File: src/rtl/pci_bus_arbiter.sv
// pci_bus_arbiter
//   Round-robin central arbiter for a shared PCI bus. Samples the active-low
//   per-master REQ lines, drives exactly one active-low GNT at a time, follows
//   bus ownership through FRAME/IRDY, revokes grants that are never used and
//   optionally parks the bus on a default master while nobody is requesting.
//
// Ports
//   clk          bus clock, rising edge
//   RST          synchronous reset, active-low
//   REQ          per-master request, active-low (bit i = master i)
//   FRAME, IRDY  bus handshake, active-low, monitored only
//   GNT          per-master grant, active-low, registered, at most one bit low
//   owner        index of the last granted / current master
//   bus_busy     high while a transaction is in progress
//   gnt_timeout  one-clock pulse when an unused grant is revoked
module pci_bus_arbiter #(
  parameter int N_MST       = 4,
  parameter int OWN_W       = 2,
  parameter int GNT_TIMEOUT = 16,
  parameter int PARK_EN     = 1,
  parameter int PARK_ID     = 0
) (
  input  logic             clk,
  input  logic             RST,
  input  logic [N_MST-1:0] REQ,
  input  logic             FRAME,
  input  logic             IRDY,
  output logic [N_MST-1:0] GNT,
  output logic [OWN_W-1:0] owner,
  output logic             bus_busy,
  output logic             gnt_timeout
);

  typedef enum logic [1:0] {IDLE, GRANT, BUSY, TURN} state_t;

  localparam logic [OWN_W-1:0] PARK_IDX = OWN_W'(PARK_ID);
  localparam logic [7:0]       TMO_LAST = 8'(GNT_TIMEOUT - 1);
  localparam logic [N_MST-1:0] GNT_NONE = '1;

  state_t           state, state_nx;
  logic [N_MST-1:0] gnt_q, gnt_nx;
  logic [OWN_W-1:0] owner_q, owner_nx;
  logic [OWN_W-1:0] rr_ptr, rr_nx;
  logic             busy_q, busy_nx;
  logic             tmo_q, tmo_nx;
  logic [7:0]       cnt, cnt_nx;

  logic             req_any;
  logic [OWN_W-1:0] winner;
  logic [OWN_W-1:0] idx;
  logic             owner_req;
  logic             parked;

  // Active-low one-cold grant vector for master m.
  function automatic logic [N_MST-1:0] gnt_for(input logic [OWN_W-1:0] m);
    gnt_for = ~(N_MST'(1) << m);
  endfunction

  // Round-robin search starting just after the pointer, first low REQ wins.
  always_comb begin
    req_any = 1'b0;
    winner  = rr_ptr;
    idx     = '0;
    for (int i = 1; i <= N_MST; i++) begin
      idx = OWN_W'((int'(rr_ptr) + i) % N_MST);
      if (!req_any && ((REQ & ~gnt_for(idx)) == '0)) begin
        req_any = 1'b1;
        winner  = idx;
      end
    end
  end

  assign owner_req = |(~REQ & ~gnt_for(owner_q));
  assign parked    = (PARK_EN != 0) && (gnt_q == gnt_for(PARK_IDX));

  always_comb begin
    state_nx = state;
    gnt_nx   = gnt_q;
    owner_nx = owner_q;
    rr_nx    = rr_ptr;
    busy_nx  = busy_q;
    tmo_nx   = 1'b0;
    cnt_nx   = cnt;
    case (state)
      IDLE: begin
        if (parked && !FRAME) begin
          // The parked master started a transaction without arbitrating.
          state_nx = BUSY;
          gnt_nx   = GNT_NONE;
          busy_nx  = 1'b1;
          owner_nx = PARK_IDX;
          rr_nx    = PARK_IDX;
        end else if (req_any) begin
          // Bus is idle, so a parked grant may move straight to the winner.
          state_nx = GRANT;
          gnt_nx   = gnt_for(winner);
          owner_nx = winner;
          cnt_nx   = '0;
        end else if (PARK_EN != 0) begin
          gnt_nx   = gnt_for(PARK_IDX);
          owner_nx = PARK_IDX;
        end else begin
          gnt_nx   = GNT_NONE;
        end
      end
      GRANT: begin
        if (!FRAME) begin
          state_nx = BUSY;
          gnt_nx   = GNT_NONE;
          busy_nx  = 1'b1;
          rr_nx    = owner_q;
        end else if (!owner_req) begin
          state_nx = IDLE;
          gnt_nx   = GNT_NONE;
        end else if (cnt == TMO_LAST) begin
          // Skip the idle owner so it cannot starve the others.
          state_nx = IDLE;
          gnt_nx   = GNT_NONE;
          tmo_nx   = 1'b1;
          rr_nx    = owner_q;
        end else if (cnt != 8'hFF) begin
          cnt_nx   = cnt + 8'd1;
        end
      end
      BUSY: begin
        gnt_nx = GNT_NONE;
        if (FRAME && IRDY) begin
          state_nx = TURN;
          busy_nx  = 1'b0;
        end
      end
      TURN: begin
        gnt_nx   = GNT_NONE;
        state_nx = IDLE;
      end
      default: begin
        state_nx = IDLE;
        gnt_nx   = GNT_NONE;
      end
    endcase
  end

  always_ff @(posedge clk) begin
    if (!RST) begin
      state   <= IDLE;
      gnt_q   <= GNT_NONE;
      owner_q <= PARK_IDX;
      rr_ptr  <= OWN_W'(N_MST - 1);
      busy_q  <= 1'b0;
      tmo_q   <= 1'b0;
      cnt     <= '0;
    end else begin
      state   <= state_nx;
      gnt_q   <= gnt_nx;
      owner_q <= owner_nx;
      rr_ptr  <= rr_nx;
      busy_q  <= busy_nx;
      tmo_q   <= tmo_nx;
      cnt     <= cnt_nx;
    end
  end

  assign GNT         = gnt_q;
  assign owner       = owner_q;
  assign bus_busy    = busy_q;
  assign gnt_timeout = tmo_q;

endmodule
File: config.mk
export PLATFORM = ihp-sg13g2
export DESIGN_NAME = pci_bus_arbiter
export DESIGN_NICKNAME = d
export VERILOG_FILES = /design/src/rtl/pci_bus_arbiter.sv
export SDC_FILE = /design/constraint.sdc
export NUM_CORES = 1
export LEC_CHECK = 0
export BUFFER_PORTS_ARGS = -buffer_cell sg13g2_buf_2
export CORE_UTILIZATION = 35
export DETAILED_ROUTE_END_ITERATION = 8
export GPL_TIMING_DRIVEN = 0
export PLACE_DENSITY_LB_ADDON = 0.05
export SLEW_MARGIN = 10
export SYNTH_ARGS = -nofsm -noshare
export SYNTH_HDL_FRONTEND = slang
export SYNTH_SLANG_ARGS = --single-unit
File: constraint.sdc
create_clock -name clk -period 1.4 [get_ports clk]
set_input_delay 0.21 -clock clk [delete_from_list [all_inputs] [get_ports clk]]
set_output_delay 0.21 -clock clk [all_outputs]
set_load 0.02 [all_outputs]
==> results.py, run 1 <==
metrics = {
    "floorplan": {
        "die_width_um": 115.0,
        "die_y_um": 115.0,
        "core-area_um2": 6024,
        "start_util": 0.3717,
        "tap-cell-count": 0,
        "num_rows": 20,
        "num_io_pins": 16,
        "dieArea_um2": 13220,
    },
    "cts": {
        "clock_latency_ns": 0.19,
        "cts_resized": 0,
        "cts_tree": "built",
        "cts_made_buffers": 5,
        "cts_sinks": 20,
        "cts.path.max_buffers": 2,
        "cts-root-buf": "buf_4",
        "htreeDepth": 2,
        "clk_pin_slew_ns": 0.04,
    },
    "setup_path": {
        "endpoint_kind": "register",
        "r2r-end": "cnt[7]$_SDFFE_PN0P_",
        "worst-path-buf-inv": 2,
        "crit_cells": 7,
        "slowest_delay_ns": 0.25,
        "crit_chain": "buf_2 > buf_1 > nand2b_1 > o21ai_1 > nor3_2 > nand4_1 > a21oi_1",
        "start_kind": "register",
        "timing.rr.start": "state[0]$_SDFFE_PN0P_",
        "critPathKind": "register to register",
        "crit_required_ns": 1.46,
        "rrSetupSlack_ns": 0.14,
        "cp_top_family": "simple AND/OR/NAND/NOR gates",
        "ff2ff_path_depth": 7,
        "critPathMaxFanout": 8,
        "slowest_stage": "nor3_2",
        "arrival_ns": 1.32,
    },
    "logic_synthesis": {
        "synth_ff_type": "dfrbpq_1",
        "synth_top_cell_area_share": 0.4376,
        "yosys-top-cells-area": "dfrbpq_1 (44%), o21ai_1 (7.3%), nand3_1 (6.1%)",
        "post_synth_instance_area_um2": 2239,
        "ys_ff_latch": 20,
        "ys_seq_area_frac": 0.4376,
        "yosys.area.top_type": "dfrbpq_1",
        "syn-instance-count": 153,
        "syn_avg_cell_area_um2": 14.63,
        "yosys_warnings": 1,
        "synth_cell_type_count": 27,
    },
    "timing": {
        "rsz0062_at_grt": "no",
        "period_needed_ns": 1.257,
        "fmax_ghz": 0.7956,
        "period_share": 0.8978,
        "slew_headroom": 0.7965,
        "worst_slew_pin_slew_ns": 0.5102,
        "fin_skew_ns": 0.004746,
        "hold_violations": 0,
        "drv_fanout": 0,
        "finalMaxSlewViolations": 0,
        "setup_violations": 0,
        "setup_tns_ns": 0,
    },
    "drt": {
        "drt_iter0_drc": 67,
        "drc": 0,
        "drtAntennaViolNets": 0,
        "via_per_inst": 5.970,
        "routed-via-count": 1206,
        "dr.pass1.iters": 4,
        "avgRoutedWirePerCell_um": 22.38,
        "wl_um": 4520,
    },
    "cells_and_area": {
        "layout.cells.non_filler": 202,
        "post-route-util": 0.4416,
        "drive_above_1_share": 0.1238,
        "fill_cells": 384,
        "fin_area_um2": 2660,
        "nets": 212,
        "n_antenna_cell": 0,
        "area_growth_pct": 18.80,
    },
    "grt": {
        "grtUsageTotal": 0.05205,
        "grt-ovfl-total": 0,
        "grt_pass1_wl_um": 7545,
        "grt_max_degree": 9,
        "antenna_found_initial": 0,
        "first_global_vias": 1201,
    },
    "place": {
        "place_inst": 190,
        "place_congestion": 0.4851,
        "hpwl_um": 3432,
        "io_buffers": 15,
        "placed_area_um2": 2535,
    },
    "worst_hold_path": {
        "hold_path_class": "input pin to register",
        "hold_start": "RST",
        "holdPathStages": 3,
        "holdPathEnd": "gnt_timeout$_SDFF_PN0_",
    },
    "power": {
        "irDropWorstVdd_v": 0.003719,
        "power.total_uw": 1451,
        "power_density_nw_per_um2": 545.3,
        "p_leak_uw": 0.2184,
    },
    "run": {
        "cap_violations": 0,
    },
    "status": {
        "status": "finished clean",
    },
}
## flip-flops by register name (all words and copies together), names as in the netlist
signal,flops
GNT,4
bus_busy,1
cnt,8
gnt_timeout,1
owner,2
rr_ptr,2
state,2
## kinds of logic after synthesis
family,synth area share
buffers and inverters,0.03566
DFF,0.4376
other,0.003241
and+or+nand+nor,0.3420
AOI/OAI and AO/OA,0.1645
muxes,0.01702
## how the worst max path moves through the flow
stage | slack [ns] | to | start
global placement | 0.02 | rr_ptr[0]$_SDFFE_PN1P_ | REQ[3]
detailed placement | 0.06 | rr_ptr[0]$_SDFFE_PN1P_ | REQ[3]
CTS | 0.03 | rr_ptr[1]$_SDFFE_PN1P_ | owner[1]$_SDFFE_PN0P_
global route | 0.01 | cnt[7]$_SDFFE_PN0P_ | state[0]$_SDFFE_PN0P_
finish | 0.14 | cnt[7]$_SDFFE_PN0P_ | state[0]$_SDFFE_PN0P_
floorplan | 0.20 | rr_ptr[1]$_SDFFE_PN1P_ | owner[1]$_SDFFE_PN0P_
## routing by layer
layer / vias to the layer above / wire (µm) / global-route usage
Metal3: 17 / 1883 / 0.07677
Metal2: 535 / 2580 / 0.1389
Metal5: - / 0 / 0
Metal4: 0 / 56 / 0
Metal1: 654 / - / -
## layout by cell type, fill, tap and decap left out, drive strengths merged
master,netlist,final
a21o,5,5
a21oi,14,14
a221oi,1,1
and2,4,4
and3,1,1
and4,1,1
buf,4,34
dfrbpq,20,20
inv,9,9
mux4,1,1
nand2,11,11
nand2b,7,7
nand3,15,15
nand3b,3,3
nand4,8,8
nor2,9,9
nor2b,3,3
nor3,8,8
nor4,5,5
o21ai,18,18
or2,1,1
or3,1,1
or4,3,3
tiehi,1,20
## worst min-delay path: cells and delay by family
kind / cells / cell delay (ns)
AND/OR/NAND/NOR: 2 / 0.08
buffers and inverters: 1 / 0.07
## where the power goes
part	internal [µW]	switching, µW	total [µW]
sequential	827	32.4	859
combinational	134	201	335
clock	131	125	256
## final cells by class
type,count,area (µm²),area share
Buffer,4,30.84,0.01160
Clock buffer,5,72.58,0.02729
Inverter,9,48.99,0.01842
Multi-Input combinational cell,119,1172,0.4407
Sequential cell,20,979.8,0.3683
Tie cell,20,145.2,0.05457
Timing Repair Buffer,25,210.5,0.07913
## what timing repair did
item                                    in CTS  in global routing
setup buffers                                0                  7
endpoints found under the setup margin       0                  6
hold buffers                                 0                  0
## synth_stat cells, types with 4 or more instances
cell type and instances:
nand2b_1 7, o21ai_1 18, nand2_1 11, dfrbpq_1 20
nor3_1 7, nor4_1 5, nand4_1 8, nor2_1 9
and2_1 4, a21o_1 5, nand3_1 15, a21oi_1 14
inv_1 9
## stage by stage
stage | hold WS [ns] | worst slack, ns
floorplan | 0.3037 | 0.1999
global placement | 0.3012 | 0.02206
detailed placement | 0.3181 | 0.05712
CTS | 0.1955 | 0.03440
global route | 0.1946 | 0.01129
finish | 0.2056 | 0.1431
No activity file was read; power rests on OpenSTA's default activity.
==> inputs of run 2 (changes only) <==
- SETUP_SLACK_MARGIN: default -> 0.3
==> run 2 against run 1 <==
Net effect: cell area up 12%; via count up 10%; setup slack better by 0.11 ns; clock-buffer cell count up 3; combinational power up 20%; fmax up 10%; core utilization up 5.3 points; power up 6.9%; critical endpoint is now cnt[3]$_SDFFE_PN0P_; largest power group unchanged.
==> results.py, run 2 (same netlist as run 1, synthesis figures left out) <==
metrics = {
    "timing": {
        "slew_headroom": 0.9155,
        "hold_ws_ns": 0.1966,
        "worst_slew_pin_slew_ns": 0.2119,
        "period_share": 0.8163,
        "setup_violations": 0,
        "setup_ws_ns": 0.2572,
        "rsz0062_at_grt": "yes",
        "drv_fanout": 0,
        "period_needed_ns": 1.143,
        "fmax_ghz": 0.8750,
        "hold_violations": 0,
        "finalMaxSlewViolations": 0,
        "setup_tns_ns": 0,
        "fin_skew_ns": 0.004830,
    },
    "cts": {
        "cts_sinks": 20,
        "clk_pin_slew_ns": 0.04,
        "hold_buffers": 0,
        "cts-root-buf": "buf_4",
        "cts_made_buffers": 5,
        "clock_latency_ns": 0.19,
        "cts.path.max_buffers": 2,
        "htreeDepth": 2,
        "cts_tree": "built",
    },
    "cells_and_area": {
        "largest_register_ffs": 8,
        "area_growth_pct": 33.06,
        "post-route-util": 0.4946,
        "n_antenna_cell": 0,
        "largest_register": "cnt",
        "drive_above_1_share": 0.2222,
        "fin_area_um2": 2979,
        "layout_commonest_cell": "buf_1",
        "nets": 232,
        "layout_common_cells": "buf_1 (29), tiehi (20), buf_2 (19)",
    },
    "floorplan": {
        "tap-cell-count": 0,
        "num_rows": 20,
        "die_y_um": 115.0,
        "core-area_um2": 6024,
        "start_util": 0.3717,
        "num_io_pins": 16,
        "dieArea_um2": 13220,
        "die_width_um": 115.0,
    },
    "status": {
        "status": "finished clean",
    },
    "worst_hold_path": {
        "hold_path_class": "input pin to register",
        "hold_start": "RST",
    },
    "grt": {
        "grt_pass1_wl_um": 7732,
        "grt-ovfl-total": 0,
        "antenna_found_initial": 0,
        "grt_max_degree": 9,
        "first_global_vias": 1331,
        "grtUsageTotal": 0.05333,
    },
    "setup_path": {
        "critPathKind": "register to register",
        "crit_required_ns": 1.45,
        "timing.rr.start": "GNT[1]$_SDFFE_PN1P_",
        "crit_start": "GNT[1]$_SDFFE_PN1P_",
        "start_kind": "register",
        "critPathMaxFanout": 6,
        "arrival_ns": 1.20,
        "endpoint_kind": "register",
    },
    "place": {
        "place_congestion": 0.4741,
        "hpwl_um": 3388,
        "placed_area_um2": 2537,
        "dp_slack_ns": 0.03885,
        "io_buffers": 15,
    },
    "power": {
        "power_density_nw_per_um2": 520.3,
        "irDropWorstVdd_v": 0.004379,
        "p_leak_uw": 0.2019,
    },
    "drt": {
        "drc": 0,
        "wl_um": 4663,
        "routed-via-count": 1332,
        "via_per_inst": 5.920,
        "drt_iter0_drc": 67,
        "drtAntennaViolNets": 0,
        "dr.pass1.iters": 4,
        "avgRoutedWirePerCell_um": 20.72,
    },
    "run": {
        "cap_violations": 0,
    },
}
==> run 2: cell type report <==
class,count,area (µm²)
sequential,20,992.5
clock buffer,8,94.35
buffer,4,47.17
inverter,9,48.99
timing repair buffer,45,399.2
multi-input combinational,119,1252
fill,370,3045
tie,20,145.2
==> run 2: metal layers <==
| layer | track usage | part of all wire | vias up | wire length (µm) |
|---|---|---|---|---|
| Metal1 | - | - | 696 | - |
| Metal2 | 0.1345 | 0.55 | 601 | 2581 |
| Metal3 | 0.08465 | 0.42 | 35 | 1972 |
| Metal4 | 0 | 0.023 | 0 | 109 |
| Metal5 | 0 | 0 | - | 0 |
==> run 2: what timing repair did <==
action | in CTS | in global routing
setup buffers | 13 | 14
gates resized for setup | 13 | 11
hold endpoints to repair | 0 | 0
pin swaps | 5 | 9
endpoints found under the setup margin | 17 | 14
==> run 2: worst max-delay path: stages, from the launching register on <==
cell and delay, ns:
dfrbpq_1 0.21, nand2_2 0.07, or4_1 0.27, nand4_1 0.09
buf_4 0.12, nand2_1 0.14, a21oi_1 0.10
==> run 2: path summary, 6_finish.rpt <==
check | depth (start not counted) | slack, ns | endpoint
worst max-delay path | 6 | 0.26 | cnt[3]$_SDFFE_PN0P_
worst min-delay path | 3 | 0.20 | gnt_timeout$_SDFF_PN0_
worst max register to register | 6 | 0.26 | cnt[3]$_SDFFE_PN0P_
worst min register to register | 2 | 0.31 | bus_busy$_SDFFE_PN0P_
==> run 2: through the flow <==
step,power (µW),std cells
finish,1550,225
floorplan,1084,172
CTS,1536,211
global placement,1177,187
global route,1642,225
detailed placement,1184,190
==> run 2: power breakdown <==
part           total [µW]  switching (µW)  internal (µW)
combinational         403             219            184
clock                 287             132            155
sequential            860            30.8            829
==> inputs of run 3 (changes only) <==
- clock period: 1.4 -> 1.03 ns (I/O delays scaled with it)
==> run 3 against run 2 <==
Net effect: the flow now finishes with violations (negative setup slack); global-route usage up 0.57 points; flip-flop and latch count unchanged; final cell count grew 5.3%; critical path type unchanged; largest power group unchanged; cell area increased by 9.6%; critical path depth is 1 higher; clock power up 38%; sequential power rose by 37%; via count grew 5.0%; sequential share of layout area is 2.6 points lower; die area is the same; hold slack got worse by 0.041 ns; power is 50% higher.
==> results.py, run 3 (same netlist as run 1, synthesis figures left out) <==
metrics = {
    "power": {
        "p_leak_uw": 0.1903,
        "irDropWorstVdd_v": 0.004984,
        "power_density_nw_per_um2": 711.4,
    },
    "timing": {
        "fin_skew_ns": 0.005628,
        "period_needed_ns": 1.164,
        "drv_fanout": 0,
        "hold_ws_ns": 0.1560,
        "rsz0062_at_grt": "yes",
        "period_share": 1.130,
        "setup_tns_ns": -1.154,
        "slew_headroom": 0.8864,
        "finalMaxSlewViolations": 0,
        "setup_violations": 16,
        "setup_ws_ns": -0.1339,
        "hold_violations": 0,
        "fmax_ghz": 0.8592,
        "worst_slew_pin_slew_ns": 0.2847,
    },
    "drt": {
        "avgRoutedWirePerCell_um": 22.25,
        "dr.pass1.iters": 4,
        "via_per_inst": 5.903,
        "wl_metal2_um": 2997,
        "routed-via-count": 1399,
        "route.metal4.wl_um": 165,
        "wl_um": 5273,
        "drtAntennaViolNets": 0,
        "drt_iter0_drc": 159,
        "metal3WireLength_um": 2110,
        "drc": 0,
    },
    "floorplan": {
        "num_io_pins": 16,
        "core-area_um2": 6024,
        "start_util": 0.3717,
        "dieArea_um2": 13220,
        "tap-cell-count": 0,
        "die_y_um": 115.0,
        "die_width_um": 115.0,
        "num_rows": 20,
    },
    "cells_and_area": {
        "drive_above_1_share": 0.3418,
        "layout_commonest_cell": "buf_1",
        "largest_register": "cnt",
        "n_antenna_cell": 0,
        "post-route-util": 0.5419,
        "nets": 244,
        "largest_register_ffs": 8,
        "area_growth_pct": 45.79,
        "layout_common_cells": "buf_1 (29), buf_2 (25), tiehi (20)",
    },
    "grt": {
        "grt_pass1_wl_um": 8539,
        "grt-ovfl-total": 0,
        "grtUsageTotal": 0.05908,
        "first_global_vias": 1433,
        "antenna_found_initial": 0,
        "grt_max_degree": 9,
    },
    "cts": {
        "htreeDepth": 2,
        "clock_latency_ns": 0.19,
        "cts_tree": "built",
        "cts-root-buf": "buf_4",
        "cts.path.max_buffers": 2,
        "cts_sinks": 20,
        "cts_made_buffers": 5,
        "clk_pin_slew_ns": 0.05,
    },
    "status": {
        "violations": "negative setup slack",
        "status": "complete, but fails checks",
    },
    "setup_path": {
        "endpoint_kind": "register",
        "rrSetupSlack_ns": -0.13,
        "arrival_ns": 1.24,
        "critPathKind": "register to register",
        "r2r-end": "cnt[1]$_SDFFE_PN0P_",
        "crit_required_ns": 1.10,
        "critPathMaxFanout": 4,
        "timing.rr.start": "owner[1]$_SDFFE_PN0P_",
        "start_kind": "register",
        "ff2ff_path_depth": 7,
    },
    "worst_hold_path": {
        "hold_start": "RST",
        "holdPathEnd": "gnt_timeout$_SDFF_PN0_",
        "holdPathStages": 3,
        "hold_path_class": "input pin to register",
    },
    "place": {
        "io_buffers": 15,
        "hpwl_um": 3455,
        "place_congestion": 0.4733,
    },
    "run": {
        "cap_violations": 0,
    },
}
-- run 3: changes by cell type in the layout (fill, tap and decap cells not counted), sizes merged --
| cell | delta |
|---|---|
| buf | +12 |
-- run 3: critical path, cell delays in order, from the launching register on --
cell	delay [ns]
dfrbpq_2	0.20
mux4_1	0.26
buf_2	0.10
buf_1	0.08
buf_8	0.08
or3_2	0.18
a21oi_2	0.07
o21ai_1	0.06
-- run 3: repair_timing --
| action | 4_1_cts | 5_1_grt |
|---|---|---|
| setup buffers | 36 | 3 |
| endpoints found under the hold margin | 0 | 0 |
| resized for setup | 42 | 15 |
| hold buffers | 0 | 0 |
| setup endpoints to repair | 20 | 22 |
| pin swaps | 23 | 11 |
-- run 3: final cells by class --
| type | count | area (µm²) |
|---|---|---|
| flip-flops and latches | 20 | 1003 |
| multi-input cells | 119 | 1301 |
| tie cells | 20 | 145.2 |
| fillers | 348 | 2760 |
| repair buffers | 57 | 616.9 |
| clock buffers | 8 | 94.35 |
| plain buffers | 4 | 47.17 |
| inverters | 9 | 56.25 |
-- run 3: metrics by stage --
stage | power (µW) | instance area [µm²] | cells | setup slack, ns
final | 2322 | 3264 | 237 | -0.1339
after floorplan | 1484 | 2402 | 172 | -0.09331
after CTS | 2269 | 3161 | 234 | -0.1101
after detailed placement | 1622 | 2560 | 190 | -0.2545
after global routing | 2447 | 3264 | 237 | -0.1926
after global placement | 1611 | 2538 | 187 | -0.3172
-- run 3: worst max path at each step --
stage	start	to	slack, ns	depth (start not counted)
floorplan	owner[1]$_SDFFE_PN0P_	rr_ptr[1]$_SDFFE_PN1P_	-0.09	5
global placement	owner[1]$_SDFFE_PN0P_	rr_ptr[1]$_SDFFE_PN1P_	-0.32	5
detailed placement	owner[1]$_SDFFE_PN0P_	rr_ptr[1]$_SDFFE_PN1P_	-0.25	5
CTS	owner[1]$_SDFFE_PN0P_	rr_ptr[1]$_SDFFE_PN1P_	-0.11	5
global route	owner[1]$_SDFFE_PN0P_	rr_ptr[1]$_SDFFE_PN1P_	-0.19	5
finish	owner[1]$_SDFFE_PN0P_	cnt[1]$_SDFFE_PN0P_	-0.13	7
-- run 3: power by group --
group / total (µW) / internal [µW] / switching [µW]
logic: 748 / 392 / 356
clock network: 396 / 211 / 184
registers: 1180 / 1130 / 45.8
total: 2320 / 1740 / 586
-- run 3: metal layers --
layer / global-route usage / part of all wire / up-vias
Metal1: - / - / 724
Metal2: 0.1557 / 0.57 / 643
Metal3: 0.08690 / 0.40 / 32
Metal4: 0.002199 / 0.031 / 0
Metal5: 0 / 0 / -
